`config.mk`:
```
export PLATFORM = ihp-sg13g2
export DESIGN_NAME = stall_ctrl
export DESIGN_NICKNAME = d
export VERILOG_FILES = /design/src/rtl/pipe_defs.sv /design/src/rtl/md_busy_timer.sv /design/src/rtl/stall_ctrl.sv
export SDC_FILE = /design/constraint.sdc
export NUM_CORES = 1
export LEC_CHECK = 0
export ABC_AREA = 1
export BUFFER_PORTS_ARGS = -buffer_cell sg13g2_buf_2
export CORE_ASPECT_RATIO = 1.5
export CORE_MARGIN = 20
export CORE_UTILIZATION = 54
export CTS_CLUSTER_SIZE = 6
export DETAILED_ROUTE_END_ITERATION = 6
export PLACE_DENSITY = 0.82
export SLEW_MARGIN = 10
export SYNTH_ARGS = -nofsm -noshare
export SYNTH_HDL_FRONTEND = slang
export SYNTH_SLANG_ARGS = --single-unit
```
`constraint.sdc`:
```
create_clock -name clk -period 2.85 [get_ports clk]
set_input_delay 0 -clock clk [delete_from_list [all_inputs] [get_ports clk]]
set_output_delay 0 -clock clk [all_outputs]
set_load 0.02 [all_outputs]
```
`src/rtl/pipe_defs.sv`:
```
// Shared definitions for the pipeline hazard logic: stage timing encodings,
// MDU latency defaults and register index width.
package pipe_defs;

    localparam int REG_IDX_W = 5;
    localparam int STALL_CNT_W = 32;

    localparam int MULT_CYCLES_DEF = 5;
    localparam int DIV_CYCLES_DEF = 10;

    // Tuse: cycles until the D-stage instruction consumes a source operand.
    localparam logic [1:0] TUSE_0    = 2'd0;
    localparam logic [1:0] TUSE_1    = 2'd1;
    localparam logic [1:0] TUSE_2    = 2'd2;
    localparam logic [1:0] TUSE_NONE = 2'd3;

    // Tnew: cycles until a downstream instruction produces its result.
    localparam logic [1:0] TNEW_0 = 2'd0;
    localparam logic [1:0] TNEW_1 = 2'd1;
    localparam logic [1:0] TNEW_2 = 2'd2;

    // A source operand must wait when a younger-result producer writes it
    // later than the consumer needs it. Register 0 is hardwired and never waits.
    function automatic logic src_hazard(
        input logic [REG_IDX_W-1:0] src,
        input logic [1:0]           tuse,
        input logic [REG_IDX_W-1:0] e_wa,
        input logic [1:0]           e_tnew,
        input logic [REG_IDX_W-1:0] m_wa,
        input logic [1:0]           m_tnew
    );
        logic e_hit;
        logic m_hit;
        e_hit = (src == e_wa) && (e_tnew > tuse);
        m_hit = (src == m_wa) && (m_tnew > tuse);
        return (src != '0) && (e_hit || m_hit);
    endfunction

endpackage

```
`src/rtl/md_busy_timer.sv`:
```
// Multiply/divide busy timer: counts down the MDU latency after an issue and
// reports busy while the result is still pending.
module md_busy_timer
    import pipe_defs::*;
#(
    parameter int MULT_CYCLES = MULT_CYCLES_DEF,
    parameter int DIV_CYCLES  = DIV_CYCLES_DEF,
    parameter int CNT_W       = 4
) (
    input  logic clk,
    input  logic reset,
    input  logic start,
    input  logic is_div,
    output logic busy
);

    logic [CNT_W-1:0] cnt_q;
    logic [CNT_W-1:0] cnt_d;

    // A start is accepted only from idle; a start while counting is dropped.
    always_comb begin
        cnt_d = cnt_q;
        if (start && (cnt_q == '0)) begin
            cnt_d = is_div ? CNT_W'(DIV_CYCLES) : CNT_W'(MULT_CYCLES);
        end else if (cnt_q != '0) begin
            cnt_d = cnt_q - CNT_W'(1);
        end
    end

    always_ff @(posedge clk or posedge reset) begin
        if (reset) begin
            cnt_q <= '0;
        end else begin
            cnt_q <= cnt_d;
        end
    end

    assign busy = (cnt_q != '0);

endmodule

```
`src/rtl/stall_ctrl.sv`:
```
// Pipeline hazard and stall controller: freezes F/D and bubbles E on register
// or MDU hazards, and keeps a saturating stall-cycle count.
module stall_ctrl
    import pipe_defs::*;
#(
    parameter int MULT_CYCLES = MULT_CYCLES_DEF,
    parameter int DIV_CYCLES  = DIV_CYCLES_DEF,
    parameter int CNT_W       = 4
) (
    input  logic                   clk,
    input  logic                   reset,
    input  logic [REG_IDX_W-1:0]   D_rs,
    input  logic [REG_IDX_W-1:0]   D_rt,
    input  logic [1:0]             D_rs_tuse,
    input  logic [1:0]             D_rt_tuse,
    input  logic                   D_is_md,
    input  logic [REG_IDX_W-1:0]   E_wa,
    input  logic [1:0]             E_tnew,
    input  logic [REG_IDX_W-1:0]   M_wa,
    input  logic [1:0]             M_tnew,
    input  logic                   E_md_start,
    input  logic                   E_md_is_div,
    output logic                   F_pc_en,
    output logic                   D_reg_en,
    output logic                   E_reg_clr,
    output logic                   md_busy,
    output logic [STALL_CNT_W-1:0] stall_cycles
);

    logic rs_stall;
    logic rt_stall;
    logic md_stall;
    logic stall;

    logic [STALL_CNT_W-1:0] stall_cycles_q;
    logic [STALL_CNT_W-1:0] stall_cycles_d;

    md_busy_timer #(
        .MULT_CYCLES (MULT_CYCLES),
        .DIV_CYCLES  (DIV_CYCLES),
        .CNT_W       (CNT_W)
    ) u_md_busy_timer (
        .clk    (clk),
        .reset  (reset),
        .start  (E_md_start),
        .is_div (E_md_is_div),
        .busy   (md_busy)
    );

    // An md instruction in D also waits during the issue cycle itself, since
    // busy only rises on the following cycle.
    always_comb begin
        rs_stall = src_hazard(D_rs, D_rs_tuse, E_wa, E_tnew, M_wa, M_tnew);
        rt_stall = src_hazard(D_rt, D_rt_tuse, E_wa, E_tnew, M_wa, M_tnew);
        md_stall = D_is_md && (md_busy || E_md_start);
        stall    = rs_stall || rt_stall || md_stall;
    end

    assign F_pc_en   = ~stall;
    assign D_reg_en  = ~stall;
    assign E_reg_clr = stall;

    always_comb begin
        stall_cycles_d = stall_cycles_q;
        if (stall && (stall_cycles_q != '1)) begin
            stall_cycles_d = stall_cycles_q + STALL_CNT_W'(1);
        end
    end

    always_ff @(posedge clk or posedge reset) begin
        if (reset) begin
            stall_cycles_q <= '0;
        end else begin
            stall_cycles_q <= stall_cycles_d;
        end
    end

    assign stall_cycles = stall_cycles_q;

endmodule

```
After elaboration in Yosys (flattened, before gate mapping)
Cells that the tools add are included.
{"block": "op_classes", "add_sub_neg": 2, "multipliers": 0, "div": 0, "n_lt_le_gt_ge": 4, "n_eq_ne": 5, "n_shift": 0, "n_mux": 3, "bitwise_logic": 1, "n_reduce_logical": 19}
{"cell": "$add A32 B1 Y32 const B", "count": 1}
{"cell": "$ne A32 B32 Y1 const B", "count": 1}
{"cell": "$eq A5 B5 Y1", "count": 4}
{"cell": "$mux W4", "count": 3}
{"cell": "$reduce_bool A5 Y1", "count": 2}
{"cell": "$logic_and A1 B1 Y1", "count": 9}
{"cell": "$gt A2 B2 Y1", "count": 4}
{"cell": "$logic_or A1 B1 Y1", "count": 5}
{"cell": "$logic_not A4 Y1", "count": 1}
{"cell": "$reduce_bool A4 Y1", "count": 1}
{"cell": "$sub A4 B1 Y4 const B", "count": 1}
{"cell": "$reduce_bool A2 Y1", "count": 1}
{"cell": "$not A1 Y1", "count": 1}
{"block": "totals", "ff_bits": 36, "latch_bits": 0, "ramBits": 0, "romBits": 0, "input_bits": 33, "output_inout_bits": 36, "mem_count": 0}

Logic depth before layout (Yosys ltp)
Gate-level depths: netlist of run 1.
{"block": "logic_depth", "word_depth": 7, "mapped_depth": 18, "ltp_nobuf": 16}

Hierarchy
From an unflattened synthesis of run 1, not the netlist that was laid out.
{"block": "hier_totals", "cells_unflattened": 296, "area_unflattened_um2": 4133.1}
{"mod": "stall_ctrl", "n_inst": 1, "cells_each": 270, "area_per_inst_um2": 3762.9, "seq_area_each_um2": 1567.6}
{"mod": "md_busy_timer", "n_inst": 1, "cells_each": 26, "area_per_inst_um2": 370.1, "seq_area_each_um2": 196.0}

Least setup slack after synthesis of run 1
Ideal clock, no wire load.
{"block": "synth_timing", "kind": "register to register", "startpoint": "register stall_cycles_q[0] (netlist: stall_cycles[0])", "endpoint": "register stall_cycles_q[19] (netlist: stall_cycles[19])", "setup_time_ps": 119, "t_arrival_ps": 2404, "t_required_ps": 2731, "setup_slack_ps": 327, "path_stages_with_launch": 19, "n_path_buf": 2, "period_less_slack_ps": 2523, "cell_sequence": "dfrbpq_1 > nand2_2 > nor3_2 > nand4_1 > nor3_2 > nand4_1 > nor3_2 > nand4_1 > nor3_2 > nand3_1 > nor3_2 > nand3_1 > nor3_2 > nand3_1 > buf_2 > nand2_2 > buf_8 > nand2_1 > nand2_1"}
{"block": "synth_between", "elab_chain_cells": 2, "word_cells_on_any_way": 3, "cone_classes": "1 x add/sub; 1 x eq/ne; 1 x reduce/logical"}
{"element": "start, declared", "line_no": "stall_ctrl.sv:35", "source": "logic [STALL_CNT_W-1:0] stall_cycles_q;"}
{"element": "start signal, assigned", "line_no": "stall_ctrl.sv:74", "source": "stall_cycles_q <= stall_cycles_d;"}
{"element": "parallel branches: the longest is 2 deep, another holds $add A32 B1 Y32"}
Parallel ways; which one is timed is not known.
A chain may end at the register's enable or synchronous reset.

Worst setup path after layout of run 1
{"block": "layout_timing", "startpoint": "register stall_cycles_q[1] (netlist: stall_cycles[1])", "endpoint": "register stall_cycles_q[10] (netlist: stall_cycles[10])"}
Same word-level chain as after synthesis.

==> results of run 1 <==
[sequential cells by signal, summed over array words and instances, names as in the netlist]
| register | count |
|---|---|
| stall_cycles | 32 |
| u_md_busy_timer.cnt_q | 4 |
[layout make-up]
cell class              count  area (µm²)  area share, %
clock buffers               9         131           2.51
clock inverters             4        21.8          0.419
inverters                  46         250           4.81
multi-input cells         234        2140           41.1
flip-flops and latches     36        1770           33.9
repair buffers            100         894           17.2
[critical path, stage by stage, from the launching register on]
cell and delay (ns):
dfrbpq_1 0.23, nand2_2 0.09, nor3_2 0.10, nand4_1 0.11
buf_2 0.12, nor3_2 0.11, nand4_1 0.20, nor3_2 0.12
nand4_1 0.17, nor3_2 0.15, nand3_1 0.13, nor3_2 0.17
nand3_1 0.16, nor3_2 0.15, nand3_1 0.16, buf_4 0.13
buf_2 0.11, nand2_1 0.05, nand2_1 0.06, nand2_1 0.03
[power breakdown]
part | internal [mW] | switching, mW
clock | 0.120 | 0.122
sequential | 0.774 | 0.0361
combinational | 0.102 | 0.151
[timing repair]
action,4_1_cts,5_1_grt
hold endpoints to repair,4,0
setup buffers,0,8
hold buffers,3,0
gates resized for setup,0,8
endpoints found under the setup margin,0,31
[how the worst max path moves through the flow]
stage	to	cells after the start	startpoint	slack (ns)
detailed placement	stall_cycles[7]	18	stall_cycles[0]	0.11
floorplan	stall_cycles[19]	18	stall_cycles[0]	0.33
finish	stall_cycles[10]	19	stall_cycles[1]	0.20
global placement	stall_cycles[14]	18	stall_cycles[0]	0.26
CTS	stall_cycles[10]	18	stall_cycles[0]	0.07
global route	stall_cycles[10]	19	stall_cycles[2]	-0.04
[stage by stage]
step	TNS [ns]	total power, mW	std cells	util [%]	hold WS [ns]
finish	0	1.31	429	68.3	0.0497
global route	-0.226	1.37	429	68.3	0.0558
CTS	0	1.31	421	67.2	0.0439
detailed placement	0	1.07	405	64.6	0.210
global placement	0	1.06	405	64.6	0.205
floorplan	0	0.969	326	-	0.126
[layout by cell type (no fill, tap or decap)]
master,synthesis,layout
a21oi_1,3,3
a221oi_1,1,1
a22oi_1,4,4
and2_1,1,1
buf_1,4,22
buf_2,5,74
buf_4,0,10
dfrbpq_1,36,35
dfrbpq_2,0,1
dlygate4sd3_1,0,3
inv_1,46,50
nand2_1,97,97
nand2_2,2,2
nand2b_1,1,1
nand3_1,38,38
nand3b_1,1,1
nand4_1,9,9
nor2_1,21,21
nor2b_1,2,2
nor3_1,7,7
nor3_2,6,6
nor4_1,6,6
o21ai_1,9,9
or3_1,1,1
xnor2_1,16,16
xor2_1,9,9
[cells by family (layout without fill, tap and decap cells)]
group                     Yosys count  in the layout  synth area share (%)
DFF                                36             36                  41.5
and+or+nand+nor                   192            192                  37.9
xor gates and xnor gates           25             25                  8.54
AOI/OAI and AO/OA                  17             17                  3.92
buffers and inverters              56            159                  8.19
[cell usage after synthesis]
cell type | instances | area share, %
nand2_1 | 97 | 17
xnor2_1 | 16 | 5.5
nor4_1 | 6 | 1.5
nor3_1 | 7 | 1.5
buf_8 | 1 | 0.55
a21oi_1 | 3 | 0.64
or3_1 | 1 | 0.30
nand3b_1 | 1 | 0.30
a221oi_1 | 1 | 0.34
nor3_2 | 6 | 2.3
xor2_1 | 9 | 3.1
buf_2 | 5 | 1.1
nand2b_1 | 1 | 0.21
nor2_1 | 21 | 3.6
o21ai_1 | 9 | 1.9
and2_1 | 1 | 0.21
a22oi_1 | 4 | 1.0
nor2b_1 | 2 | 0.43
dfrbpq_1 | 36 | 41
nand3_1 | 38 | 8.1
nand4_1 | 9 | 2.3
inv_1 | 46 | 5.9
nand2_2 | 2 | 0.51
buf_1 | 4 | 0.68
[layer usage]
layer	up-vias	wire length [µm]
Metal1	1280	-
Metal2	1082	4850
Metal3	76	3940
Metal4	2	376
Metal5	-	2
==> results.ini, run 1 <==
[global_route]
grt_use_total_pct = 7.77
grt_remaining_overflow = 0
grt_pass1_wl_um = 14300
grt_max_degree = 9
groute.layer.metal3.usage_pct = 11.5
first_global_vias = 2317
antenna_found_initial = 0
grtUsagemetal2_pct = 20.5
grt_busiest_layer = Metal2
grtUsagemetal4_pct = 0.292

[logic_synthesis]
synth_fp_nets = 359
ys_seq_area_share_pct = 41.5
avgSynthCellArea_um2 = 13.0
ys_warn_count = 1
netlist_area_um2 = 4250
syn_inst = 326
yosysUniqueCellTypes = 24
synth_seq_cells = 36

[power_and_ir_drop]
irDropWorstVdd_v = 0.00525
p_leak_nw = 176
powerDensity_nw_per_um2 = 251

[timing]
hold_viol = 0
tightestPinTransition_ns = 0.309
setup_ws_ns = 0.199
finalCriticalPeriod_ns = 2.65
max_freq_ghz = 0.377
finalSetupViolCount = 0
maxSlewViolCount = 0
slew_headroom_pct = 87.7
drv_fanout = 0
finClkSkew_ns = 0.00484
post-route-period-util_pct = 93.0

[worst_setup_path]
cp-end-kind = register
startpoint_type = register
path_max_fanout = 8
r2r_end = stall_cycles[10]
arrival_ns = 2.76
reg2reg_depth = 19
r2r_slack_ns = 0.20
worstPathRequired_ns = 2.96
crit_type = reg -> reg
r2r-start = stall_cycles[1]

[placed_design]
io_buffer_count = 68
hpwl_um = 7440
gp_congestion = 0.601
place_area_um2 = 4920
dp_slack_ns = 0.114

[clock_network]
clock_path_buffers = 2
cts-root-buf = buf_4
clk_pin_slew_worst_paths_ns = 0.04
cts_tree = done
clk_latency_ns = 0.22
htreeDepth = 3
numCtsBuffers = 9
cts.sinks = 36

[min_path]
hp-start = E_md_start
min_to = u_md_busy_timer.cnt_q[0]
hold_path_depth = 5
hold_class = in -> reg

[routing]
routed_wl_um = 9170
dr_total_vias = 2440
drt.antenna.violating_nets = 0
route.detailed.drc = 0
vias_per_cell = 5.69
drt_iter0_markers = 137
post_drt_wl_per_cell_um = 21.4
dr.pass1.iters = 4

[floorplanning]
die_x_um = 112
chipHeight_um = 149
dieArea_um2 = 16700
rows = 28
fp.coreArea_um2 = 7620
tapcell.inserted = 0
num_io_pins = 69
initial_core_util_pct = 55.8

[cells_and_area]
nFillCells = 384
layout-drive-gt1-share_pct = 21.7
final_nets = 460
final_area_um2 = 5200
area_growth_pct = 22.4
antenna_cells = 0

[run_status]
status = finished, final reports clean

[run]
max_cap_viol_count = 0

Power figures use the tool's default switching activity.
==> run 2: changes to the inputs <==
- CORE_UTILIZATION: 54 -> 49
- PLACE_DENSITY: 0.82 -> 0.78
- clock period: 2.85 -> 2.3 ns (I/O delays scaled with it)
==> results.ini, run 2 (same netlist as run 1, synthesis figures left out) <==
[worst_setup_path]
path_max_fanout = 3  ; -5
arrival_ns = 2.62  ; -0.14 ns
critPathBufInv = 14  ; +11
cp-end-kind = register
crit_type = reg -> reg
cpMostUsedCell = buf_1
crit_chain = nand2_2 > nor3_2 > nand4_1 > nor3_2 > nand4_1 > nor3_2 > buf_1 > buf_1 > buf_1 > buf_1 > buf_1 > buf_1 > buf_1 > buf_1 > buf_1 > buf_1 > buf_2 > buf_1 > buf_1 > inv_2 > nor4_2 > nand2_1 > nand2_1 > nand2_1
cpPeakStageDelay_ns = 0.19  ; -0.04 ns
crit_family = simple AND/OR/NAND/NOR gates
startpoint_type = register
slowest_stage = dfrbpq_2
worstPathRequired_ns = 2.41  ; -0.55 ns

[timing]
timing.setup.tns_ns = -4.22  ; -4.22 ns
post-route-period-util_pct = 109  ; +16 points
finClkSkew_ns = 0.00703  ; +0.00219 ns
max_freq_ghz = 0.399  ; +5.8%
rsz0062_at_grt = true
maxSlewViolCount = 0  ; unchanged
slew_headroom_pct = 90.6  ; +2.9 points
drv_fanout = 0  ; unchanged
finalSetupViolCount = 31  ; +31
setup_ws_ns = -0.205  ; -0.405 ns
tightestPinTransition_ns = 0.235  ; -0.0739 ns
finalCriticalPeriod_ns = 2.51  ; -0.145 ns
hold_viol = 0  ; unchanged

[cells_and_area]
nFillCells = 423  ; +10%
largest_register_ffs = 32  ; unchanged
antenna_cells = 0  ; unchanged
layout_commonest_cell = nand2_1
final_area_um2 = 5680  ; +9.1%
final_nets = 504  ; +9.6%
area_growth_pct = 33.5
fin_util_pct = 68.3  ; about the same
layout-drive-gt1-share_pct = 23.5  ; +1.9 points
final_cell_mix = nand2_1, buf_2, buf_1, inv_1, nand3_1

[power_and_ir_drop]
irDropWorstVdd_v = 0.00445  ; -15%
p_switching_mw = 0.395  ; +28%
power_frac_seq_pct = 59.7  ; -2.3 points
swShare_pct = 23.6  ; -0.11 points
comb_power_share_pct = 21.5  ; +2.1 points
powerDensity_nw_per_um2 = 295  ; +17%
internal-power_mw = 1.28  ; +28%
finalPower_mw = 1.67  ; +28%
p_leak_nw = 194  ; +9.9%
clockPowerShare_pct = 18.8  ; +0.2 points

[clock_network]
numCtsBuffers = 9  ; unchanged
clk_pin_slew_worst_paths_ns = 0.04  ; about the same
clock_path_buffers = 2  ; unchanged
cts_tree = done
cts.sinks = 36  ; unchanged
cts-root-buf = buf_4
htreeDepth = 3  ; unchanged
clk_latency_ns = 0.23  ; about the same

[routing]
dr_total_vias = 2658  ; +8.9%
drt.antenna.violating_nets = 0  ; unchanged
routed_wl_um = 10300  ; +13%
wl_metal4_um = 756  ; +100%
vias_per_cell = 5.58  ; -1.8%
dr.pass1.iters = 4  ; unchanged
drt_iter0_markers = 170  ; +24%
route.detailed.drc = 0  ; unchanged
post_drt_wl_per_cell_um = 21.7  ; +1.4%
drt-metal2-wl_um = 5460  ; +13%
dr_wl_metal3_um = 4100  ; +4.1%

[run_status]
violations = setup timing
status = finished, violations left

[min_path]
hold_class = in -> reg

[floorplanning]
rows = 29  ; +3.6%
die_x_um = 116  ; +3.2%
dieArea_um2 = 17900  ; +7.0%
chipHeight_um = 154  ; +3.6%
fp.coreArea_um2 = 8310  ; +9.1%
tapcell.inserted = 0  ; unchanged
initial_core_util_pct = 51.1  ; -4.7 points
num_io_pins = 69  ; unchanged

[placed_design]
hpwl_um = 7650  ; +2.9%
place_area_um2 = 5060  ; +2.8%
gp_congestion = 0.587  ; -2.4%
io_buffer_count = 68  ; unchanged
dp_slack_ns = -0.111  ; -0.225 ns

[global_route]
grt_remaining_overflow = 0  ; unchanged
first_global_vias = 2521  ; +8.8%
grt_use_total_pct = 8.01  ; +0.24 points
grt_pass1_wl_um = 15800  ; +11%
grt_max_degree = 9  ; unchanged
antenna_found_initial = 0  ; unchanged

[run]
max_cap_viol_count = 0  ; unchanged

==> run 2: cell types whose count changed in the layout (fill, tap and decap cells not counted), moves of 4 or more <==
cell     delta
buf_1      +44
nand2_1     -6
nand2_2     +6
buf_8       +4
==> run 2: worst paths after layout <==
check	start	end	slack, ns	cells past startpoint
setup / recovery	stall_cycles[1]	stall_cycles[16]	-0.21	24
hold / removal	E_md_start	u_md_busy_timer.cnt_q[0]	0.04	4
setup reg to reg	stall_cycles[1]	stall_cycles[16]	-0.21	24
hold reg to reg	u_md_busy_timer.cnt_q[3]	u_md_busy_timer.cnt_q[3]	0.30	2
max in group asynchronous	reset	u_md_busy_timer.cnt_q[2]	1.69	4
min in group asynchronous	reset	stall_cycles[7]	0.05	2
==> run 2: layout make-up <==
class                   count  area [µm²]  area share (%)
multi-input cells         234        2200            38.8
flip-flops and latches     36        1770            31.2
repair buffers            144        1280            22.5
inverters                  46         252            4.44
clock buffers              12         152            2.68
clock inverters             4        21.8           0.384
==> run 2: through the flow <==
step	hold WS [ns]	std cells
2_1_floorplan	0.126	326
3_3_place_gp	0.208	419
3_5_place_dp	0.209	419
4_1_cts	0.0297	475
5_1_grt	0.0319	476
6_report	0.0400	476
==> run 2: repair_timing <==
item | in CTS | in global routing
setup buffers | 39 | 4
hold buffers | 2 | 0
pin swaps | 2 | 8
endpoints found under the hold margin | 2 | 0
setup endpoints to repair | 30 | 32
resized for setup | 3 | 21
==> run 2: power by group through the flow <==
stage | combinational (mW) | sequential, mW | clock, mW
detailed placement | 0.342 | 1.01 | 0
global placement | 0.336 | 1.01 | 0
floorplan | 0.170 | 1.04 | 0
CTS | 0.353 | 0.999 | 0.318
finish | 0.360 | 0.999 | 0.315
global route | 0.399 | 1.00 | 0.345
==> run 2: tightest hold or removal path, cell delays in order <==
cell and delay [ns]:
buf_2 0.06, nand3_1 0.09, nand2_1 0.07, nor2_1 0.03
==> run 2: layer usage <==
metal   vias to the layer above  GRT usage [%]  share of wire [%]
Metal3                      121           11.3                 40
Metal5                        -              0                  0
Metal4                        0          0.753                7.3
Metal2                     1167           21.4                 53
Metal1                     1370              -                  -
==> run 3: changes to the inputs <==
- BUFFER_PORTS_ARGS: -buffer_cell sg13g2_buf_2 -> not set
- CORE_UTILIZATION: 49 -> 57
- DONT_BUFFER_PORTS: not set -> 1
==> results.ini, run 3 (same netlist as run 1, synthesis figures left out) <==
[run_status]
status = finished, violations left
violations = setup timing

[timing]
finClkSkew_ns = 0.00539  ; -0.00164 ns
fin_hold_ws_ns = 0.231  ; +0.191 ns
max_freq_ghz = 0.427  ; +7.1%
timing.setup.tns_ns = -0.604  ; +3.62 ns
tightestPinTransition_ns = 0.245  ; +0.00958 ns
finalCriticalPeriod_ns = 2.34  ; -0.166 ns
finalSetupViolCount = 20  ; -35%
drv_fanout = 0  ; unchanged
slew_headroom_pct = 90.2  ; -0.38 points
hold_viol = 0  ; unchanged
maxSlewViolCount = 0  ; unchanged
post-route-period-util_pct = 102  ; -7.2 points
setup_ws_ns = -0.0395  ; +0.166 ns
rsz0062_at_grt = true

[power_and_ir_drop]
p_leak_nw = 164  ; -15%
finalPower_mw = 1.64  ; -2.2%
powerDensity_nw_per_um2 = 336  ; +14%
irDropWorstVdd_v = 0.00174  ; -61%

[floorplanning]
num_io_pins = 69  ; unchanged
die_x_um = 111  ; -4.8%
initial_core_util_pct = 59.4  ; +8.3 points
rows = 27  ; -6.9%
dieArea_um2 = 16100  ; -9.9%
fp.coreArea_um2 = 7150  ; -14%
chipHeight_um = 146  ; -5.4%
tapcell.inserted = 0  ; unchanged

[clock_network]
htreeDepth = 3  ; unchanged
cts_tree = done
clock_path_buffers = 2  ; unchanged
clk_latency_ns = 0.23  ; about the same
numCtsBuffers = 9  ; unchanged
cts-root-buf = buf_4
clk_pin_slew_worst_paths_ns = 0.04  ; about the same
cts.sinks = 36  ; unchanged

[cells_and_area]
nFillCells = 364  ; -14%
layout-drive-gt1-share_pct = 13.2  ; -10 points
final_cell_mix = nand2_1, inv_1, nand3_1, buf_1, dfrbpq_1
final_area_um2 = 4870  ; -14%
antenna_cells = 0  ; unchanged
area_growth_pct = 14.6
largest_register_ffs = 32  ; unchanged
layout_commonest_cell = nand2_1
fin_util_pct = 68.1  ; -0.15 points
final_nets = 407  ; -19%

[global_route]
grtUsagemetal4_pct = 0  ; -0.75 points
grt_max_degree = 9  ; unchanged
first_global_vias = 2092  ; -17%
grtUsagemetal2_pct = 20.8  ; -0.57 points
grt_busiest_layer = Metal2
groute.layer.metal3.usage_pct = 10.4  ; -0.92 points
grt_pass1_wl_um = 13200  ; -17%
antenna_found_initial = 0  ; unchanged
grt_use_total_pct = 7.48  ; -0.52 points
grt_remaining_overflow = 0  ; unchanged

[routing]
dr.pass1.iters = 4  ; unchanged
post_drt_wl_per_cell_um = 23.2  ; +7.2%
vias_per_cell = 5.84  ; +4.7%
routed_wl_um = 8810  ; -15%
drt.antenna.violating_nets = 0  ; unchanged
route.detailed.drc = 0  ; unchanged
drt_iter0_markers = 188  ; +11%
dr_total_vias = 2215  ; -17%

[worst_setup_path]
cp-end-kind = register
startpoint_type = register
worstPathRequired_ns = 2.41  ; about the same
arrival_ns = 2.45  ; -0.17 ns
path_max_fanout = 8  ; +5
crit_type = reg -> reg

[min_path]
hold_class = in -> reg

[run]
max_cap_viol_count = 0  ; unchanged

[placed_design]
gp_congestion = 0.600  ; +2.3%
hpwl_um = 6990  ; -8.6%
io_buffer_count = 0  ; -100%
place_area_um2 = 4440  ; -12%

run 3: path summary, 6_finish.rpt:
| check | end | startpoint | depth (start not counted) | slack, ns |
|---|---|---|---|---|
| worst max-delay path | stall_cycles[15] | stall_cycles[0] | 18 | -0.04 |
| worst min register to register | u_md_busy_timer.cnt_q[0] | u_md_busy_timer.cnt_q[0] | 1 | 0.30 |
| min in group asynchronous | stall_cycles[20] | reset | 2 | 0.38 |
| worst max register to register | stall_cycles[15] | stall_cycles[0] | 18 | -0.04 |
| max in group asynchronous | stall_cycles[8] | reset | 5 | 1.22 |
| worst min-delay path | stall_cycles[30] | D_is_md | 5 | 0.23 |
run 3: layout make-up:
class	instances	area [µm²]	share of cell area, %
timing repair buffer	47	463	9.49
inverter	46	250	5.14
clock buffer	12	152	3.13
multi-input combinational	234	2220	45.5
sequential	36	1770	36.3
clock inverter	4	21.8	0.447
run 3: critical path, cell delays in order, from the launching register on:
cell	delay, ns
dfrbpq_2	0.19
nand2_2	0.06
nor3_2	0.11
nand4_1	0.18
nor3_2	0.13
nand4_1	0.16
nor3_2	0.13
nand4_1	0.16
nor3_2	0.13
nand3_1	0.13
nor3_2	0.10
nand3_1	0.12
nor3_2	0.10
nand3_1	0.13
buf_4	0.13
nand2_2	0.08
buf_8	0.11
nand2_2	0.05
nand2_2	0.03
run 3: metal layers:
layer	vias up	wire [µm]
Metal3	59	3560
Metal5	-	0
Metal1	1177	-
Metal4	0	328
Metal2	979	4930
run 3: timing repair:
action / 4_1_cts / 5_1_grt
endpoints found under the hold margin: 6 / 0
setup buffers: 3 / 4
setup endpoints to repair: 27 / 31
gates resized for setup: 6 / 29
hold buffers: 4 / 0
pin swaps: 2 / 8
run 3: stage by stage:
stage,instances,setup slack [ns]
floorplan,326,-0.184
global placement,353,0.0507
detailed placement,353,-0.0595
CTS,376,0.00386
global route,379,-0.214
finish,379,-0.0395
run 3: report_power, final:
| group | internal [mW] | switching [mW] |
|---|---|---|
| registers | 0.963 | 0.0305 |
| clock network | 0.163 | 0.151 |
| logic | 0.122 | 0.206 |
